Note: the PDK is modified. The flow below ran on IHP SG13G2 with a modified .lib file, in which the cells' delays, pin capacitances and power were randomly rescaled. The results are therefore not those of the original IHP SG13G2. The other PDK files (.lef, .gds, wire RC) are unchanged.

--- src/rtl/read_session_ctrl.sv ---
// AVC read-session controller: one reader-engine session per debounced START pulse.
// Optional watchdog enabled by defining RSC_TIMEOUT_EN.
module read_session_ctrl #(
    parameter int unsigned CNT_W       = 16,
    parameter int unsigned TIMEOUT_CYC = 16'hFFFF
) (
    input  logic             clk,
    input  logic             reset,
    input  logic             start,
    output logic             rd_req,
    input  logic             rd_ack,
    input  logic             vec_valid,
    input  logic             vec_eof,
    input  logic             rd_err,
    output logic             busy,
    output logic             done,
    output logic             err,
    output logic [1:0]       err_code,
    output logic [CNT_W-1:0] vec_cnt,
    output logic [2:0]       state
);

    localparam logic [2:0] IDLE   = 3'd0;
    localparam logic [2:0] REQ    = 3'd1;
    localparam logic [2:0] STREAM = 3'd2;
    localparam logic [2:0] DONE   = 3'd3;
    localparam logic [2:0] ERROR  = 3'd4;

    localparam logic [1:0] CODE_NONE    = 2'b00;
    localparam logic [1:0] CODE_READER  = 2'b01;
    localparam logic [1:0] CODE_TIMEOUT = 2'b10;

    if (TIMEOUT_CYC < 1 || TIMEOUT_CYC > 65536) begin : g_bad_timeout
        $error("read_session_ctrl: TIMEOUT_CYC out of range");
    end

    logic in_session;
    logic accept_start;
    logic tmo_hit;

    assign in_session   = (state == REQ) || (state == STREAM);
    assign accept_start = start && !in_session;

`ifdef RSC_TIMEOUT_EN
    localparam logic [15:0] WDOG_LAST = 16'(TIMEOUT_CYC - 1);

    logic [15:0] wdog;

    assign tmo_hit = in_session && !rd_ack && !vec_valid && (wdog == WDOG_LAST);

    always_ff @(posedge clk or posedge reset) begin
        if (reset) begin
            wdog <= '0;
        end else if (accept_start || rd_ack || vec_valid) begin
            wdog <= '0;
        end else if (in_session) begin
            wdog <= wdog + 16'd1;
        end
    end
`else
    assign tmo_hit = 1'b0;
`endif

    always_ff @(posedge clk or posedge reset) begin
        if (reset) begin
            state    <= IDLE;
            rd_req   <= 1'b0;
            busy     <= 1'b0;
            done     <= 1'b0;
            err      <= 1'b0;
            err_code <= CODE_NONE;
            vec_cnt  <= '0;
        end else begin
            case (state)
                IDLE, DONE, ERROR: begin
                    if (start) begin
                        state    <= REQ;
                        rd_req   <= 1'b1;
                        busy     <= 1'b1;
                        done     <= 1'b0;
                        err      <= 1'b0;
                        err_code <= CODE_NONE;
                        vec_cnt  <= '0;
                    end
                end
                REQ: begin
                    if (rd_err || tmo_hit) begin
                        state    <= ERROR;
                        rd_req   <= 1'b0;
                        busy     <= 1'b0;
                        err      <= 1'b1;
                        err_code <= rd_err ? CODE_READER : CODE_TIMEOUT;
                    end else if (rd_ack) begin
                        state  <= STREAM;
                        rd_req <= 1'b0;
                    end
                end
                STREAM: begin
                    if (vec_valid && (vec_cnt != '1)) begin
                        vec_cnt <= vec_cnt + 1'b1;
                    end
                    // reader fault outranks end-of-file; a clean EOF outranks the watchdog
                    if (rd_err) begin
                        state    <= ERROR;
                        busy     <= 1'b0;
                        err      <= 1'b1;
                        err_code <= CODE_READER;
                    end else if (vec_eof) begin
                        state <= DONE;
                        busy  <= 1'b0;
                        done  <= 1'b1;
                    end else if (tmo_hit) begin
                        state    <= ERROR;
                        busy     <= 1'b0;
                        err      <= 1'b1;
                        err_code <= CODE_TIMEOUT;
                    end
                end
                default: begin
                    state  <= IDLE;
                    rd_req <= 1'b0;
                    busy   <= 1'b0;
                end
            endcase
        end
    end

endmodule

--- config.mk ---
export PLATFORM = ihp-sg13g2
export DESIGN_NAME = read_session_ctrl
export DESIGN_NICKNAME = d
export VERILOG_FILES = /design/src/rtl/read_session_ctrl.sv
export SDC_FILE = /design/constraint.sdc
export NUM_CORES = 1
export LEC_CHECK = 0
export BUFFER_PORTS_ARGS = -buffer_cell sg13g2_buf_2
export CORE_MARGIN = 22
export CORE_UTILIZATION = 45
export CTS_CLUSTER_SIZE = 4
export DETAILED_ROUTE_END_ITERATION = 10
export LIB_FILES = /design/modified/sg13g2_stdcell_typ_1p20V_25C.lib
export PLACE_DENSITY_LB_ADDON = 0.08
export SLEW_MARGIN = 10
export SYNTH_ARGS = -nofsm -noshare
export SYNTH_HDL_FRONTEND = slang
export SYNTH_SLANG_ARGS = --single-unit
export TNS_END_PERCENT = 50
--- constraint.sdc ---
create_clock -name clk -period 2.2 [get_ports clk]
set_clock_uncertainty 0.1 [all_clocks]
set_input_delay 0.44 -clock clk [delete_from_list [all_inputs] [get_ports clk]]
set_output_delay 0.44 -clock clk [all_outputs]
set_load 0.05 [all_outputs]
--- ihp-sg13g2_excerpts/config.mk ---
# Excerpt of ihp-sg13g2/config.mk
# A value set with ?= is a default, which the design's own settings replace.
export DONT_USE_CELLS += \
sg13g2_lgcp_1 \
sg13g2_sighold \
sg13g2_slgcp_1 \
sg13g2_dfrbp_2
export MIN_ROUTING_LAYER    ?= Metal2
export MAX_ROUTING_LAYER    ?= Metal5
--- ihp-sg13g2_excerpts/tech.lef ---
# Excerpt of ihp-sg13g2/lef/sg13g2_tech.lef
LAYER Metal1
  TYPE ROUTING ;
  DIRECTION HORIZONTAL ;
  PITCH 0.42 ;
  WIDTH 0.16 ;
END Metal1
LAYER Metal2
  TYPE ROUTING ;
  DIRECTION VERTICAL ;
  PITCH 0.48 ;
  WIDTH 0.20 ;
END Metal2
LAYER Metal3
  TYPE ROUTING ;
  DIRECTION HORIZONTAL ;
  PITCH 0.42 ;
  WIDTH 0.20 ;
END Metal3
LAYER Metal4
  TYPE ROUTING ;
  DIRECTION VERTICAL ;
  PITCH 0.48 ;
  WIDTH 0.20 ;
END Metal4
LAYER Metal5
  TYPE ROUTING ;
  DIRECTION HORIZONTAL ;
  PITCH 0.42 ;
  WIDTH 0.20 ;
END Metal5
# Excerpt of ihp-sg13g2/lef/sg13g2_stdcell.lef
SITE CoreSite
  CLASS CORE ;
  SIZE 0.48 BY 3.78 ;
END CoreSite
--- ihp-sg13g2_excerpts/setRC.tcl ---
# Excerpt of ihp-sg13g2/setRC.tcl
# kohm/um and pF/um, for estimates until the routed wires are extracted.
set_layer_rc -layer Metal2 -resistance 2.53519E-03 -capacitance 1.69121E-04
set_layer_rc -layer Metal3 -resistance 1.54329E-03 -capacitance 1.82832E-04
set_layer_rc -layer Metal4 -resistance 6.31424E-04 -capacitance 1.66454E-04
set_layer_rc -layer Metal5 -resistance 6.84051E-04 -capacitance 8.57431E-05
set_wire_rc -signal -resistance 2.07259E-03 -capacitance 1.73072E-04
set_wire_rc -clock -resistance 2.48603E-03 -capacitance 1.44812E-04
--- ihp-sg13g2_excerpts/modified/cells.lib ---
/* modified .lib (not the original values) */
/* Excerpt of the modified library that the flow read. It holds, for a selection of cell families,
   the type with the most instances after synthesis (run 1). It also covers part of the worst setup
   path after synthesis (run 1). Delay tables are given for some arcs of that path, cut to the rows
   and columns near its slews and loads. Of an arc's conditions, only those that set its delay on
   the path are kept. Further tables are examples, with their first few index points only.
   Everything else is left out. */
/* /design/modified/sg13g2_stdcell_typ_1p20V_25C.lib (modified) */
library (sg13g2_stdcell_typ_1p20V_25C) {
  delay_model : table_lookup;
  capacitive_load_unit (1,pf);
  leakage_power_unit : "1pW";
  time_unit : "1ns";
  voltage_unit : "1V";
  nom_voltage : 1.2;
  power_lut_template (POWER_7x7ds1) {
    variable_1 : input_transition_time;
    variable_2 : total_output_net_capacitance;
  }
  lu_table_template (TIMING_DELAY_7x7ds1) {
    variable_1 : input_net_transition;
    variable_2 : total_output_net_capacitance;
  }
  power_lut_template (passive_POWER_7x1ds1) {
    variable_1 : input_transition_time;
  }
  cell (sg13g2_a21o_1) {
    area : 12.7008;
    pin (X) {
      direction : "output";
      function : "((A1*A2)+B1)";
      timing () {
        related_pin : "A2";
        timing_sense : positive_unate;
        timing_type : combinational;
        when : "!B1";
        cell_rise (TIMING_DELAY_7x7ds1) {
          index_1 ("0.0186, 0.0966");
          index_2 ("0.001, 0.0234, 0.039");
          values ( \
            "0.0889254, 0.163042, 0.209142", \
            "0.123807, 0.198368, 0.244465" \
          );
        }
      }
    }
    pin (A1) {
      direction : "input";
      capacitance : 0.00301651;
    }
    pin (A2) {
      direction : "input";
      capacitance : 0.00311615;
    }
    pin (B1) {
      direction : "input";
      capacitance : 0.00292111;
    }
  }
  cell (sg13g2_a21oi_1) {
    area : 9.072;
    cell_leakage_power : 84.713;
    pin (Y) {
      direction : "output";
      function : "!((A1*A2)+B1)";
      internal_power () {
        related_pin : "B1";
        rise_power (POWER_7x7ds1) {
          index_1 ("0.0186, 0.0966, 0.174");
          index_2 ("0.001, 0.0234, 0.039");
          values ( \
            "0.00268983, 0.00322651, 0.003177", \
            "0.00261853, 0.00292801, 0.00298562", \
            "0.00280324, 0.0028362, 0.00290756" \
          );
        }
      }
    }
    pin (A1) {
      direction : "input";
      capacitance : 0.00334545;
    }
    pin (A2) {
      direction : "input";
      capacitance : 0.00338493;
    }
    pin (B1) {
      direction : "input";
      capacitance : 0.0031949;
    }
  }
  cell (sg13g2_and2_1) {
    area : 9.072;
    cell_leakage_power : 181.645;
    pin (X) {
      direction : "output";
      function : "(A*B)";
      timing () {
        related_pin : "A";
        timing_sense : positive_unate;
        timing_type : combinational;
        cell_rise (TIMING_DELAY_7x7ds1) {
          index_1 ("0.0186, 0.0966");
          index_2 ("0.001, 0.0234, 0.039");
          values ( \
            "0.0749162, 0.152643, 0.202027", \
            "0.111291, 0.190117, 0.239415" \
          );
        }
      }
    }
    pin (A) {
      direction : "input";
      capacitance : 0.00371214;
    }
    pin (B) {
      direction : "input";
      capacitance : 0.00370274;
    }
  }
  cell (sg13g2_buf_1) {
    area : 7.2576;
    cell_leakage_power : 146.722;
    pin (X) {
      direction : "output";
      function : "A";
      timing () {
        related_pin : "A";
        timing_sense : positive_unate;
        timing_type : combinational;
        cell_rise (TIMING_DELAY_7x7ds1) {
          index_1 ("0.0186, 0.0966");
          index_2 ("0.001, 0.0234");
          values ( \
            "0.0690843, 0.160288", \
            "0.115334, 0.207427" \
          );
        }
      }
    }
    pin (A) {
      direction : "input";
      capacitance : 0.00346299;
    }
  }
  cell (sg13g2_dfrbpq_1) {
    area : 48.9888;
    cell_leakage_power : 638.145;
    pin (Q) {
      direction : "output";
      function : "IQ";
      timing () {
        related_pin : "CLK";
        timing_sense : non_unate;
        timing_type : rising_edge;
        cell_rise (TIMING_DELAY_7x7ds1) {
          index_1 ("0.0186, 0.0966, 0.174");
          index_2 ("0.0648, 0.108, 0.18");
          values ( \
            "0.457969, 0.620546, 0.891427", \
            "0.509519, 0.672203, 0.943257", \
            "0.544234, 0.706868, 0.977814" \
          );
        }
      }
    }
    pin (CLK) {
      direction : "input";
      capacitance : 0.00321283;
      internal_power () {
        rise_power (passive_POWER_7x1ds1) {
          index_1 ("0.0186, 0.0966, 0.174");
          values ( \
            "0.0127038, 0.0122596, 0.0122899" \
          );
        }
      }
    }
    pin (D) {
      direction : "input";
      capacitance : 0.00164676;
    }
    pin (RESET_B) {
      direction : "input";
      capacitance : 0.00590053;
    }
    ff (IQ,IQN) {
      clear : "RESET_B'";
      clocked_on : "CLK";
      next_state : "D";
    }
  }
  cell (sg13g2_inv_1) {
    area : 5.4432;
    cell_leakage_power : 74.3438;
    pin (Y) {
      direction : "output";
      function : "!(A)";
      timing () {
        related_pin : "A";
        timing_sense : negative_unate;
        timing_type : combinational;
        cell_rise (TIMING_DELAY_7x7ds1) {
          index_1 ("0.0186, 0.0966");
          index_2 ("0.001, 0.0234");
          values ( \
            "0.027968, 0.11546", \
            "0.0541734, 0.173235" \
          );
        }
      }
    }
    pin (A) {
      direction : "input";
      capacitance : 0.0031542;
    }
  }
  cell (sg13g2_nand2_1) {
    area : 7.2576;
    cell_leakage_power : 71.4961;
    pin (Y) {
      direction : "output";
      function : "!(A*B)";
    }
    pin (A) {
      direction : "input";
      capacitance : 0.00305909;
    }
    pin (B) {
      direction : "input";
      capacitance : 0.00315681;
    }
  }
  cell (sg13g2_nand3_1) {
    area : 9.072;
    pin (Y) {
      direction : "output";
      function : "!(A*B*C)";
      timing () {
        related_pin : "B";
        timing_sense : negative_unate;
        timing_type : combinational;
        cell_rise (TIMING_DELAY_7x7ds1) {
          index_1 ("0.0186, 0.0966");
          index_2 ("0.001, 0.0234");
          values ( \
            "0.0348539, 0.109852", \
            "0.0673155, 0.160979" \
          );
        }
      }
    }
    pin (A) {
      direction : "input";
      capacitance : 0.00305256;
    }
    pin (B) {
      direction : "input";
      capacitance : 0.00319006;
    }
    pin (C) {
      direction : "input";
      capacitance : 0.00315792;
    }
  }
  cell (sg13g2_nand4_1) {
    area : 10.8864;
    pin (Y) {
      direction : "output";
      function : "!(A*B*C*D)";
      timing () {
        related_pin : "B";
        timing_sense : negative_unate;
        timing_type : combinational;
        cell_fall (TIMING_DELAY_7x7ds1) {
          index_1 ("0.3294, 0.6408");
          index_2 ("0.001, 0.0234, 0.039");
          values ( \
            "0.167758, 0.432857, 0.585085", \
            "0.211988, 0.541019, 0.711169" \
          );
        }
      }
    }
    pin (A) {
      direction : "input";
      capacitance : 0.00304329;
    }
    pin (B) {
      direction : "input";
      capacitance : 0.00319096;
    }
    pin (C) {
      direction : "input";
      capacitance : 0.00321081;
    }
    pin (D) {
      direction : "input";
      capacitance : 0.0031793;
    }
  }
  cell (sg13g2_nor2_1) {
    area : 7.2576;
    cell_leakage_power : 68.8265;
    pin (Y) {
      direction : "output";
      function : "!(A+B)";
      timing () {
        related_pin : "A";
        timing_sense : negative_unate;
        timing_type : combinational;
        cell_rise (TIMING_DELAY_7x7ds1) {
          index_1 ("0.0186, 0.0966, 0.174");
          index_2 ("0.001, 0.0234, 0.039");
          values ( \
            "0.0599855, 0.247271, 0.375655", \
            "0.0938232, 0.291777, 0.420593", \
            "0.112209, 0.33061, 0.461069" \
          );
        }
      }
    }
    pin (A) {
      direction : "input";
      capacitance : 0.00377044;
    }
    pin (B) {
      direction : "input";
      capacitance : 0.00361963;
    }
  }
  cell (sg13g2_o21ai_1) {
    area : 9.072;
    cell_leakage_power : 106.378;
    pin (Y) {
      direction : "output";
      function : "!((A1+A2)*B1)";
      timing () {
        related_pin : "A1";
        timing_sense : negative_unate;
        timing_type : combinational;
        cell_rise (TIMING_DELAY_7x7ds1) {
          index_1 ("0.0186, 0.0966, 0.174");
          index_2 ("0.001, 0.0234, 0.039");
          values ( \
            "0.0755309, 0.252699, 0.374012", \
            "0.107744, 0.289316, 0.410949", \
            "0.128689, 0.320654, 0.442733" \
          );
        }
      }
      internal_power () {
        related_pin : "B1";
        rise_power (POWER_7x7ds1) {
          index_1 ("0.0186, 0.0966");
          index_2 ("0.001, 0.0234, 0.039");
          values ( \
            "0.00205411, 0.00267701, 0.00266777", \
            "0.00186809, 0.00239073, 0.002438" \
          );
        }
      }
    }
    pin (A1) {
      direction : "input";
      capacitance : 0.00498989;
    }
    pin (A2) {
      direction : "input";
      capacitance : 0.00494409;
    }
    pin (B1) {
      direction : "input";
      capacitance : 0.00475025;
    }
  }
  cell (sg13g2_or2_1) {
    area : 9.072;
    cell_leakage_power : 133.278;
    pin (X) {
      direction : "output";
      function : "(A+B)";
    }
    pin (A) {
      direction : "input";
      capacitance : 0.00362906;
    }
    pin (B) {
      direction : "input";
      capacitance : 0.00337677;
    }
  }
  cell (sg13g2_or4_1) {
    area : 14.5152;
    pin (X) {
      direction : "output";
      function : "(A+B+C+D)";
      timing () {
        related_pin : "D";
        timing_sense : positive_unate;
        timing_type : combinational;
        cell_fall (TIMING_DELAY_7x7ds1) {
          index_1 ("0.0966, 0.174, 0.3294");
          index_2 ("0.001, 0.0234, 0.039");
          values ( \
            "0.319826, 0.487012, 0.566723", \
            "0.365852, 0.533804, 0.6141", \
            "0.439233, 0.610203, 0.69105" \
          );
        }
      }
    }
    pin (A) {
      direction : "input";
      capacitance : 0.00380414;
    }
    pin (B) {
      direction : "input";
      capacitance : 0.00367081;
    }
    pin (C) {
      direction : "input";
      capacitance : 0.00362265;
    }
    pin (D) {
      direction : "input";
      capacitance : 0.00350197;
    }
  }
  cell (sg13g2_or4_2) {
    area : 16.3296;
    pin (X) {
      direction : "output";
      function : "(A+B+C+D)";
      timing () {
        related_pin : "C";
        timing_sense : positive_unate;
        timing_type : combinational;
        cell_fall (TIMING_DELAY_7x7ds1) {
          index_1 ("0.174, 0.3294");
          index_2 ("0.001, 0.0468");
          values ( \
            "0.50113, 0.704135", \
            "0.578364, 0.785818" \
          );
        }
      }
    }
    pin (A) {
      direction : "input";
      capacitance : 0.00377484;
    }
    pin (B) {
      direction : "input";
      capacitance : 0.00366784;
    }
    pin (C) {
      direction : "input";
      capacitance : 0.00362134;
    }
    pin (D) {
      direction : "input";
      capacitance : 0.00349575;
    }
  }
  cell (sg13g2_tielo) {
    area : 7.2576;
    cell_leakage_power : 78.6733;
    pin (L_LO) {
      direction : "output";
      function : "0";
    }
  }
}
(results with the modified .lib)
## Use of the excerpt's cells after synthesis (run 1)

Instances and area:

| library cell | number | total area (um2) |
|---|---|---|
| dfrbpq_1 | 23 | 1126.7 |
| o21ai_1 | 20 | 181.4 |
| a21oi_1 | 19 | 172.4 |
| nor2_1 | 15 | 108.9 |
| nand2_1 | 14 | 101.6 |
| inv_1 | 13 | 70.8 |
| a21o_1 | 9 | 114.3 |
| nand3_1 | 9 | 81.6 |
| buf_1 | 7 | 50.8 |
| and2_1 | 4 | 36.3 |
| nand4_1 | 3 | 32.7 |
| or2_1 | 2 | 18.1 |
| or4_2 | 1 | 16.3 |
| or4_1 | 1 | 14.5 |
| tielo | 1 | 7.3 |
| types not in the excerpt (9) | 33 | 333.5 |
| all cells | 174 | 2467.2 |

## Cell delays on the worst setup path before layout (run 1)

OpenSTA, ideal clock, no wires.

- Kind: reg2reg
- Launch clock arrival: 0.0000 ns

Arc by arc:

| library cell | pins | edge in and out | input slew (ns) | output load (pF) | arc delay (ns) | arrival at the output (ns) |
|---|---|---|---|---|---|---|
| dfrbpq_1 | CLK->Q | rise->rise | 0.0000 | 0.0726 | 0.4749 | 0.4749 |
| nand4_1 | B->Y | rise->fall | 0.4083 | 0.0146 | 0.3498 | 0.8247 |
| or4_2 | C->X | fall->fall | 0.2820 | 0.0248 | 0.6618 | 1.4865 |
| or4_1 | D->X | fall->fall | 0.1763 | 0.0031 | 0.3825 | 1.8690 |
| nand3_1 | B->Y | fall->rise | 0.0878 | 0.0070 | 0.0880 | 1.9570 |
| a21o_1 | A2->X | rise->rise | 0.0718 | 0.0016 | 0.1148 | 2.0718 |

- Data arrival time: 2.0718 ns
- Required time: 1.9362 ns
- Slack: -0.1356 ns

(results with the modified .lib)
==> impl_metrics.yaml, run 1 <==
yosys:
  ys_types: 24
  syn_nets: 181
  synth_comb_area_leader: "simple AND/OR/NAND/NOR gates"
  synth_xor_area_frac: 0
  synthMuxAreaShare: 0
  yosysTopAreaCell: "dfrbpq_1"
  ys_top_cells_by_area: "dfrbpq_1 46%, o21ai_1 7.4%, a21oi_1 7.0%"
  synthSimpleGateAreaFrac: 0.2522
  avgSynthCellArea_um2: 14.18
  synth_top_area_share: 0.4567
  syn_area_um2: 2468
  syn_inst: 174
  synth_compound_area_frac: 0.2352
  yosys_warnings: 1
  synth_seq_area_share: 0.4567
  synth_seq_cells: 23
sta:
  fin_crit_sh: 0.9130
  report.final.slew_viol_count: 0
  fin_ws_ns: 0.1915
  worstMarginPinSlew_ns: 0.4415
  rsz0062_at_grt: "false"
  setup_violations: 0
  hold_viol_final: 0
  fin_tns_setup_ns: 0
  period_needed_ns: 2.009
  timing.fmax_ghz: 0.4979
  maxSlewHeadroom: 0.8239
  drv_fanout: 0
critical_path:
  cp_slowest_cell: "or4_2"
  r2r-end: "vec_cnt[3]"
  r2r_start: "vec_cnt[12]"
  rrSetupSlack_ns: 0.19
  reg2regPathDepth: 6
  worstSetupStartpointType: "flip-flop"
  worstPathArrival_ns: 2.03
  required_ns: 2.22
  cp-end-kind: "flip-flop"
  crit_cells: 6
  critPathMaxStageDelay_ns: 0.56
  path_class: "reg2reg"
  crit_buf_inv: 1
  path_max_fanout: 6
  crit_path_start: "vec_cnt[12]"
  crit_top_cell: "o21ai_1"
  crit_family: "simple AND/OR/NAND/NOR gates"
  path_cells: "nand3_1, or4_2, buf_1, o21ai_1, a21oi_1, o21ai_1"
  critPathCapture: "vec_cnt[3]"
power_and_ir_drop:
  p_switching_mw: 0.5358
  power_density_nw_per_um2: 543.8
  swShare: 0.3360
  p_leak_nw: 208.6
  pwr-share-clk: 0.136
  combinationalPowerShare: 0.367
  seqPwrFrac: 0.497
  internal-power_mw: 1.058
  worst_ir_drop_vdd_uv: 3835
die:
  dieWidth_um: 118.1
  die_area_um2: 13940
  tap_cells: 0
  die_h_um: 118.1
  num_rows: 19
  core-area_um2: 5309
  io_pins: 32
  start_util: 0.4648
finish:
  layout_commonest_cell: "buf_2"
  antenna_cells: 0
  nets: 230
  area_delta_synth_final_pct: 18.82
  final_cell_mix: "30 x buf_2, 20 x o21ai_1, 20 x buf_1"
  drive_above_1_share: 0.1875
global_routing:
  grt_pass1_wl_um: 8280
  gr-total-overflow: 0
  antenna_found_initial: 0
  grt_start_max_net_pins: 9
  grt_pass1_vias: 1381
  grt_use_total: 0.05268
routing:
  postRouteAntennaNets: 0
  metal2Wirelength_um: 2662
  vias_per_cell: 6.192
  detail_route.first_pass.iterations: 4
  routedWlPerCell_um: 22.83
  finalWirelength_um: 5113
  wl_metal3_um: 2368
  vias: 1387
  dr_wl_metal4_um: 58
  top_layer_used: "Metal5"
  drc: 0
  drt-initial-drc-count: 71
cts:
  path_clk_slew_ns: 0.08
  htree_levels: 2
  cts_buffer_depth: 2
  tritoncts: "built"
  cts-root-buf: "buf_4"
  clk_latency_ns: 0.30
  cts-buffers-inserted: 5
  ctsHoldBuffers: 0
  clock_sink_count: 23
placement:
  place_hpwl_um: 4022
  io_buffers: 30
  dp_worst_setup_slack_ns: 0.09314
  gp_congestion: 0.5195
run:
  maxCapViolations: 0
status:
  status: "finished, final reports clean"
worst_hold_path:
  hold_class: "in2reg"
## kinds of logic (layout without fill, tap and decap cells)
group / Yosys count / count (layout)
AO/OA/AOI/OAI: 58 / 58
buffers and inverters: 21 / 71
flip-flops: 23 / 23
other: 1 / 1
AND/OR/NAND/NOR: 71 / 71
## worst min-delay path: cells and delay by family
family,cells,cell delay (ns)
AOI/OAI and AO/OA,2,0.12
buffers and inverters,1,0.10
## power groups by stage
stage	Combinational [mW]	Clock (mW)	Sequential [mW]
6_report	0.585	0.217	0.793
2_1_floorplan	0.314	0	0.911
3_5_place_dp	0.583	0	0.805
4_1_cts	0.585	0.226	0.792
3_3_place_gp	0.580	0	0.803
5_1_grt	0.639	0.241	0.797
## cells in the mapped netlist (all sizes together)
master / instances
dfrbpq: 23
o21ai: 20
a21oi: 19
nor2: 15
nand2: 14
inv: 13
a21o: 9
a22oi: 9
nand3: 9
nor3: 9
buf: 8
nand2b: 5
and2: 4
nor2b: 4
nand4: 3
nand3b: 2
or2: 2
or4: 2
a221oi: 1
and3: 1
nor4: 1
tielo: 1
## registers in the layout, summed over array words and instances (netlist names)
signal	flops
busy	1
rd_req	1
err_code	1
done	1
vec_cnt	16
state	3
## routing by layer
metal / vias to the layer above / global-route usage
Metal1: 726 / -
Metal2: 639 / 0.1255
Metal3: 20 / 0.08932
Metal4: 2 / 0
Metal5: - / 0
## area by class of cell
cell class / instances / area, µm²
Clock buffer: 6 / 79.83
Clock inverter: 2 / 10.89
Fill cell: 312 / 2377
Inverter: 13 / 70.76
Multi-Input combinational cell: 129 / 1203
Sequential cell: 23 / 1136
Tie cell: 1 / 7.258
Timing Repair Buffer: 50 / 424.6
## how the worst min path moves through the flow
stage / from / to / slack (ns) / cells past startpoint
CTS: vec_eof / done / 0.28 / 3
floorplan: vec_cnt[6] / vec_cnt[6] / 0.41 / 2
detailed placement: done / done / 0.27 / 2
global placement: done / done / 0.27 / 2
global route: vec_eof / done / 0.28 / 3
finish: vec_eof / done / 0.29 / 3
## repair_timing
action,4_1_cts,5_1_grt
setup endpoints to repair,0,9
setup buffers,0,1
gates resized for setup,0,0
## through the flow
stage	instances	utilization	instance area, µm²	hold slack [ns]	power, mW
after floorplan	174	-	2477	0.4072	1.225
after global placement	215	0.5325	2827	0.2706	1.383
after detailed placement	215	0.5325	2827	0.2722	1.389
after CTS	223	0.5496	2918	0.2775	1.602
after global routing	224	0.5523	2932	0.2825	1.677
final	224	0.5523	2932	0.2883	1.594
Note: power is estimated with default switching activity, not from simulation.
==> run 2: changes to the inputs <==
--- a/config.mk
+++ b/config.mk
@@ -7,7 +7,7 @@
 export LEC_CHECK = 0
 export BUFFER_PORTS_ARGS = -buffer_cell sg13g2_buf_2
 export CORE_MARGIN = 22
-export CORE_UTILIZATION = 45
+export CORE_UTILIZATION = 50
 export CTS_CLUSTER_SIZE = 4
 export DETAILED_ROUTE_END_ITERATION = 10
 export LIB_FILES = /design/modified/sg13g2_stdcell_typ_1p20V_25C.lib
(results with the modified .lib)
==> run 2 against run 1 <==
Net effect: cell count unchanged; total power fell by 0.15%; register-to-register slack worse by 0.18 ns; critical endpoint is now vec_cnt[1].
==> impl_metrics.yaml, run 2 (synthesis gave the netlist of run 1 again) <==
sta:
  maxSlewHeadroom: 0.8315
  fin_ws_ns: 0.01261
  worstMarginPinSlew_ns: 0.4226
  fin_crit_sh: 0.9943
  report.final.slew_viol_count: 0
  rsz0062_at_grt: "true"
  timing.fmax_ghz: 0.4572
  drv_fanout: 0
  hold_viol_final: 0
  setup_violations: 0
  period_needed_ns: 2.187
cts:
  htree_levels: 2
  ctsHoldBuffers: 0
  clock_sink_count: 23
  cts-root-buf: "buf_4"
  clk_latency_ns: 0.30
  cts-buffers-inserted: 5
  path_clk_slew_ns: 0.07
  cts_buffer_depth: 2
  tritoncts: "built"
power_and_ir_drop:
  finalPower_mw: 1.592
  power_density_nw_per_um2: 540.0
  worst_ir_drop_vdd_uv: 7407
  p_leak_nw: 165.7
routing:
  drt-initial-drc-count: 81
  routedWlPerCell_um: 22.86
  finalWirelength_um: 5120
  vias: 1391
  detail_route.first_pass.iterations: 4
  vias_per_cell: 6.210
  drc: 0
  postRouteAntennaNets: 0
die:
  die_h_um: 114.3
  die_area_um2: 13050
  io_pins: 32
  tap_cells: 0
  core-area_um2: 4768
  num_rows: 18
  dieWidth_um: 114.3
  start_util: 0.5175
worst_hold_path:
  whs_path_depth: 3
  hold_class: "in2reg"
  min-delay-start: "vec_valid"
  holdPathEnd: "vec_cnt[0]"
critical_path:
  crit_buf_inv: 0
  rrSetupSlack_ns: 0.01
  cp_slowest_cell: "or4_2"
  crit_family: "simple AND/OR/NAND/NOR gates"
  worstSetupStartpointType: "flip-flop"
  r2r-end: "vec_cnt[1]"
  worstPathArrival_ns: 2.24
  r2r_start: "vec_cnt[7]"
  cp-end-kind: "flip-flop"
  path_max_fanout: 7
  path_class: "reg2reg"
  critPathMaxStageDelay_ns: 0.66
  required_ns: 2.25
  reg2regPathDepth: 5
  path_cells: "nand4_1, or4_2, or4_1, nand3_1, and2_1"
run:
  maxCapViolations: 0
finish:
  largest_reg_flops: 16
  layout_commonest_cell: "buf_2"
  num-fill-cells: 254
  area_delta_synth_final_pct: 19.49
  final_cells: 224
  nets: 231
  drive_above_1_share: 0.1964
  final_util: 0.6183
  top_register: "vec_cnt"
  largest_registers: "vec_cnt (16), state (3)"
  final_cell_mix: "31 x buf_2, 20 x o21ai_1, 20 x buf_1"
  antenna_cells: 0
placement:
  place_hpwl_um: 4054
  io_buffers: 30
  dp_worst_setup_slack_ns: 0.1137
  gp_congestion: 0.4963
  dp_cells: 215
global_routing:
  grt_use_total: 0.05749
  gr-total-overflow: 0
  grt_start_max_net_pins: 9
  grt_pass1_vias: 1381
  grt_pass1_wl_um: 7963
  antenna_found_initial: 0
status:
  status: "finished, final reports clean"
[run 2: cell types whose count changed in the layout (fill, tap and decap cells not counted), sizes merged]
cell	delta
buf	+1
inv	-1
[run 2: metrics by stage]
step | TNS [ns] | hold slack, ns | area, µm²
floorplan | 0 | 0.4072 | 2477
global placement | 0 | 0.2766 | 2827
detailed placement | 0 | 0.2797 | 2827
CTS | 0 | 0.2688 | 2912
global route | -0.2461 | 0.2752 | 2948
finish | 0 | 0.2874 | 2948
[run 2: area by class of cell]
class | instances | area [µm²] | share of cell area
Clock inverter | 1 | 5.443 | 0.001846
Multi-Input combinational cell | 129 | 1207 | 0.4092
Tie cell | 1 | 7.258 | 0.002462
Sequential cell | 23 | 1136 | 0.3852
Timing Repair Buffer | 51 | 442.7 | 0.1502
Inverter | 13 | 70.76 | 0.02400
Clock buffer | 6 | 79.83 | 0.02708
[run 2: worst max-delay path by stage]
stage,startpoint,to,cells after the start
floorplan,vec_cnt[12],vec_cnt[2],5
global placement,vec_cnt[6],vec_cnt[3],6
detailed placement,vec_cnt[7],vec_cnt[3],6
CTS,vec_cnt[6],vec_cnt[3],6
global route,vec_cnt[7],vec_cnt[1],5
finish,vec_cnt[7],vec_cnt[1],5
[run 2: per-layer routing]
metal / part of all wire / vias up / routed length [µm] / track usage
Metal1: - / 732 / - / -
Metal2: 0.51 / 611 / 2636 / 0.1490
Metal3: 0.44 / 48 / 2245 / 0.08802
Metal4: 0.046 / 0 / 238 / 0.001146
Metal5: 0 / - / 0 / 0
[run 2: tightest hold or removal path: stages]
cell     delay [ns]
buf_2          0.09
a21oi_1        0.08
a21oi_1        0.04
[run 2: power by group]
part	internal [mW]	total, mW	switching, mW
registers	0.752	0.799	0.0474
clock network	0.110	0.217	0.107
logic	0.195	0.575	0.380
[run 2: timing repair]
| item | CTS | global route |
|---|---|---|
| setup buffers | 0 | 2 |
| gates resized for setup | 0 | 4 |
| endpoints found under the setup margin | 0 | 7 |
==> run 3: changes to the inputs <==
--- a/config.mk
+++ b/config.mk
@@ -6,12 +6,11 @@
 export NUM_CORES = 1
 export LEC_CHECK = 0
 export BUFFER_PORTS_ARGS = -buffer_cell sg13g2_buf_2
-export CORE_MARGIN = 22
 export CORE_UTILIZATION = 50
 export CTS_CLUSTER_SIZE = 4
 export DETAILED_ROUTE_END_ITERATION = 10
 export LIB_FILES = /design/modified/sg13g2_stdcell_typ_1p20V_25C.lib
-export PLACE_DENSITY_LB_ADDON = 0.08
+export PLACE_DENSITY_LB_ADDON = 0.15
 export SLEW_MARGIN = 10
 export SYNTH_ARGS = -nofsm -noshare
 export SYNTH_HDL_FRONTEND = slang
(results with the modified .lib)
==> run 3 against run 2 <==
Net effect: register-to-register slack better by 0.13 ns; non-clock buffer count down 2; clock power up 3%; total power up 0.90%; combinational power up 3%; critical path depth up 1; via count up 4.4%; core utilization about the same; worst hold slack worse by 0.0054 ns; fmax up 6.4%; critical endpoint is now vec_cnt[3]; largest power group unchanged; highest routed layer unchanged.
==> impl_metrics.yaml, run 3 (synthesis gave the netlist of run 1 again) <==
status:
  status: "finished, final reports clean"
worst_hold_path:
  hold_class: "in2reg"
  whs_path_depth: 3
  holdPathEnd: "done"
  min-delay-start: "vec_eof"
finish:
  drive_above_1_share: 0.2018
  largest_reg_flops: 16
  antenna_cells: 0
  num-fill-cells: 257
  layout_commonest_cell: "buf_2"
  area_delta_synth_final_pct: 18.60
  final_cells: 223
  top_register: "vec_cnt"
  register_area_um2: 1136
  largest_registers: "vec_cnt (16), state (3)"
  multi_input_area_um2: 1207
  final_cell_mix: "33 x buf_2, 20 x o21ai_1, 19 x a21oi_1"
  nets: 229
critical_path:
  rrSetupSlack_ns: 0.14
  worstSetupStartpointType: "flip-flop"
  worstPathArrival_ns: 2.08
  cp-end-kind: "flip-flop"
  r2r-end: "vec_cnt[3]"
  path_class: "reg2reg"
  path_max_fanout: 8
  reg2regPathDepth: 6
  required_ns: 2.23
  r2r_start: "vec_cnt[6]"
cts:
  ctsHoldBuffers: 0
  tritoncts: "built"
  cts_buffer_depth: 2
  htree_levels: 2
  cts-buffers-inserted: 5
  cts-root-buf: "buf_4"
  clock_sink_count: 23
  clk_latency_ns: 0.31
  path_clk_slew_ns: 0.08
global_routing:
  gr-total-overflow: 0
  antenna_found_initial: 0
  grt_pass1_vias: 1398
  grt_use_total: 0.06910
  grt_start_max_net_pins: 9
  grt_pass1_wl_um: 8553
placement:
  io_buffers: 30
  dp_worst_setup_slack_ns: 0.1002
  gp_congestion: 0.5088
  dp_cells: 213
  place_hpwl_um: 3980
die:
  dieWidth_um: 105.3
  die_area_um2: 11080
  tap_cells: 0
  num_rows: 18
  die_h_um: 105.3
  start_util: 0.5211
  core-area_um2: 4736
  io_pins: 32
sta:
  worstMarginPinSlew_ns: 0.5139
  fin_crit_sh: 0.9345
  setup_violations: 0
  timing.fmax_ghz: 0.4864
  maxSlewHeadroom: 0.7950
  hold_viol_final: 0
  fin_ws_ns: 0.1441
  drv_fanout: 0
  report.final.slew_viol_count: 0
  period_needed_ns: 2.056
power_and_ir_drop:
  power_density_nw_per_um2: 548.9
  worst_ir_drop_vdd_uv: 4339
  p_leak_nw: 162.3
  finalPower_mw: 1.607
routing:
  finalWirelength_um: 5138
  routedWlPerCell_um: 23.04
  detail_route.first_pass.iterations: 4
  postRouteAntennaNets: 0
  vias: 1452
  vias_per_cell: 6.511
  drt-initial-drc-count: 81
  drc: 0
run:
  maxCapViolations: 0
-- run 3: changes by cell type in the layout (fill, tap and decap cells not counted) --
cell / previous run / this run
buf_2: 31 / 33
buf_1: 20 / 17
inv_1: 14 / 15
buf_8: 1 / 0
-- run 3: final cells by class --
class | count | area share
multi-input combinational | 129 | 0.4123
sequential | 23 | 0.3881
timing repair buffer | 49 | 0.1420
clock buffer | 6 | 0.02728
inverter | 13 | 0.02418
clock inverter | 2 | 0.003720
tie | 1 | 0.002480
-- run 3: per-stage QoR --
step                      instance area, µm²    util  hold slack (ns)  TNS [ns]
after CTS                               2905  0.6134           0.2786         0
after global routing                    2927  0.6180           0.2721  -0.06359
after floorplan                         2477       -           0.4072         0
after detailed placement                2814  0.5943           0.2737         0
final                                   2927  0.6180           0.2820         0
after global placement                  2814  0.5943           0.2693         0
-- run 3: worst max-delay path: stages, from the launching register on --
cell and delay, ns:
dfrbpq_2 0.35, nand4_1 0.27, or4_2 0.55, buf_2 0.21, o21ai_1 0.18, a21oi_1 0.12
o21ai_1 0.11
-- run 3: worst max-delay path by stage --
stage | slack (ns) | end | from
2_1_floorplan | 0.02 | vec_cnt[2] | vec_cnt[12]
3_3_place_gp | 0.11 | vec_cnt[3] | vec_cnt[6]
3_5_place_dp | 0.10 | vec_cnt[3] | vec_cnt[6]
4_1_cts | 0.04 | vec_cnt[3] | vec_cnt[6]
5_1_grt | -0.04 | vec_cnt[13] | vec_cnt[6]
6_report | 0.14 | vec_cnt[3] | vec_cnt[6]
-- run 3: per-layer routing --
layer	wire length (µm)	vias to the layer above	global-route usage	part of all wire
Metal1	-	726	-	-
Metal2	2528	665	0.1742	0.49
Metal3	2374	61	0.1101	0.46
Metal4	235	0	0	0.046
Metal5	0	-	0	0
-- run 3: power breakdown --
group	internal, mW	total, mW	switching, mW
Combinational	0.197	0.592	0.395
Clock	0.112	0.224	0.113
Sequential	0.751	0.790	0.0390
-- run 3: what timing repair did --
| item | in CTS | in global routing |
|---|---|---|
| endpoints found under the setup margin | 0 | 8 |
| endpoints found under the hold margin | 0 | 0 |
| resized for setup | 0 | 3 |
| setup buffers | 0 | 2 |
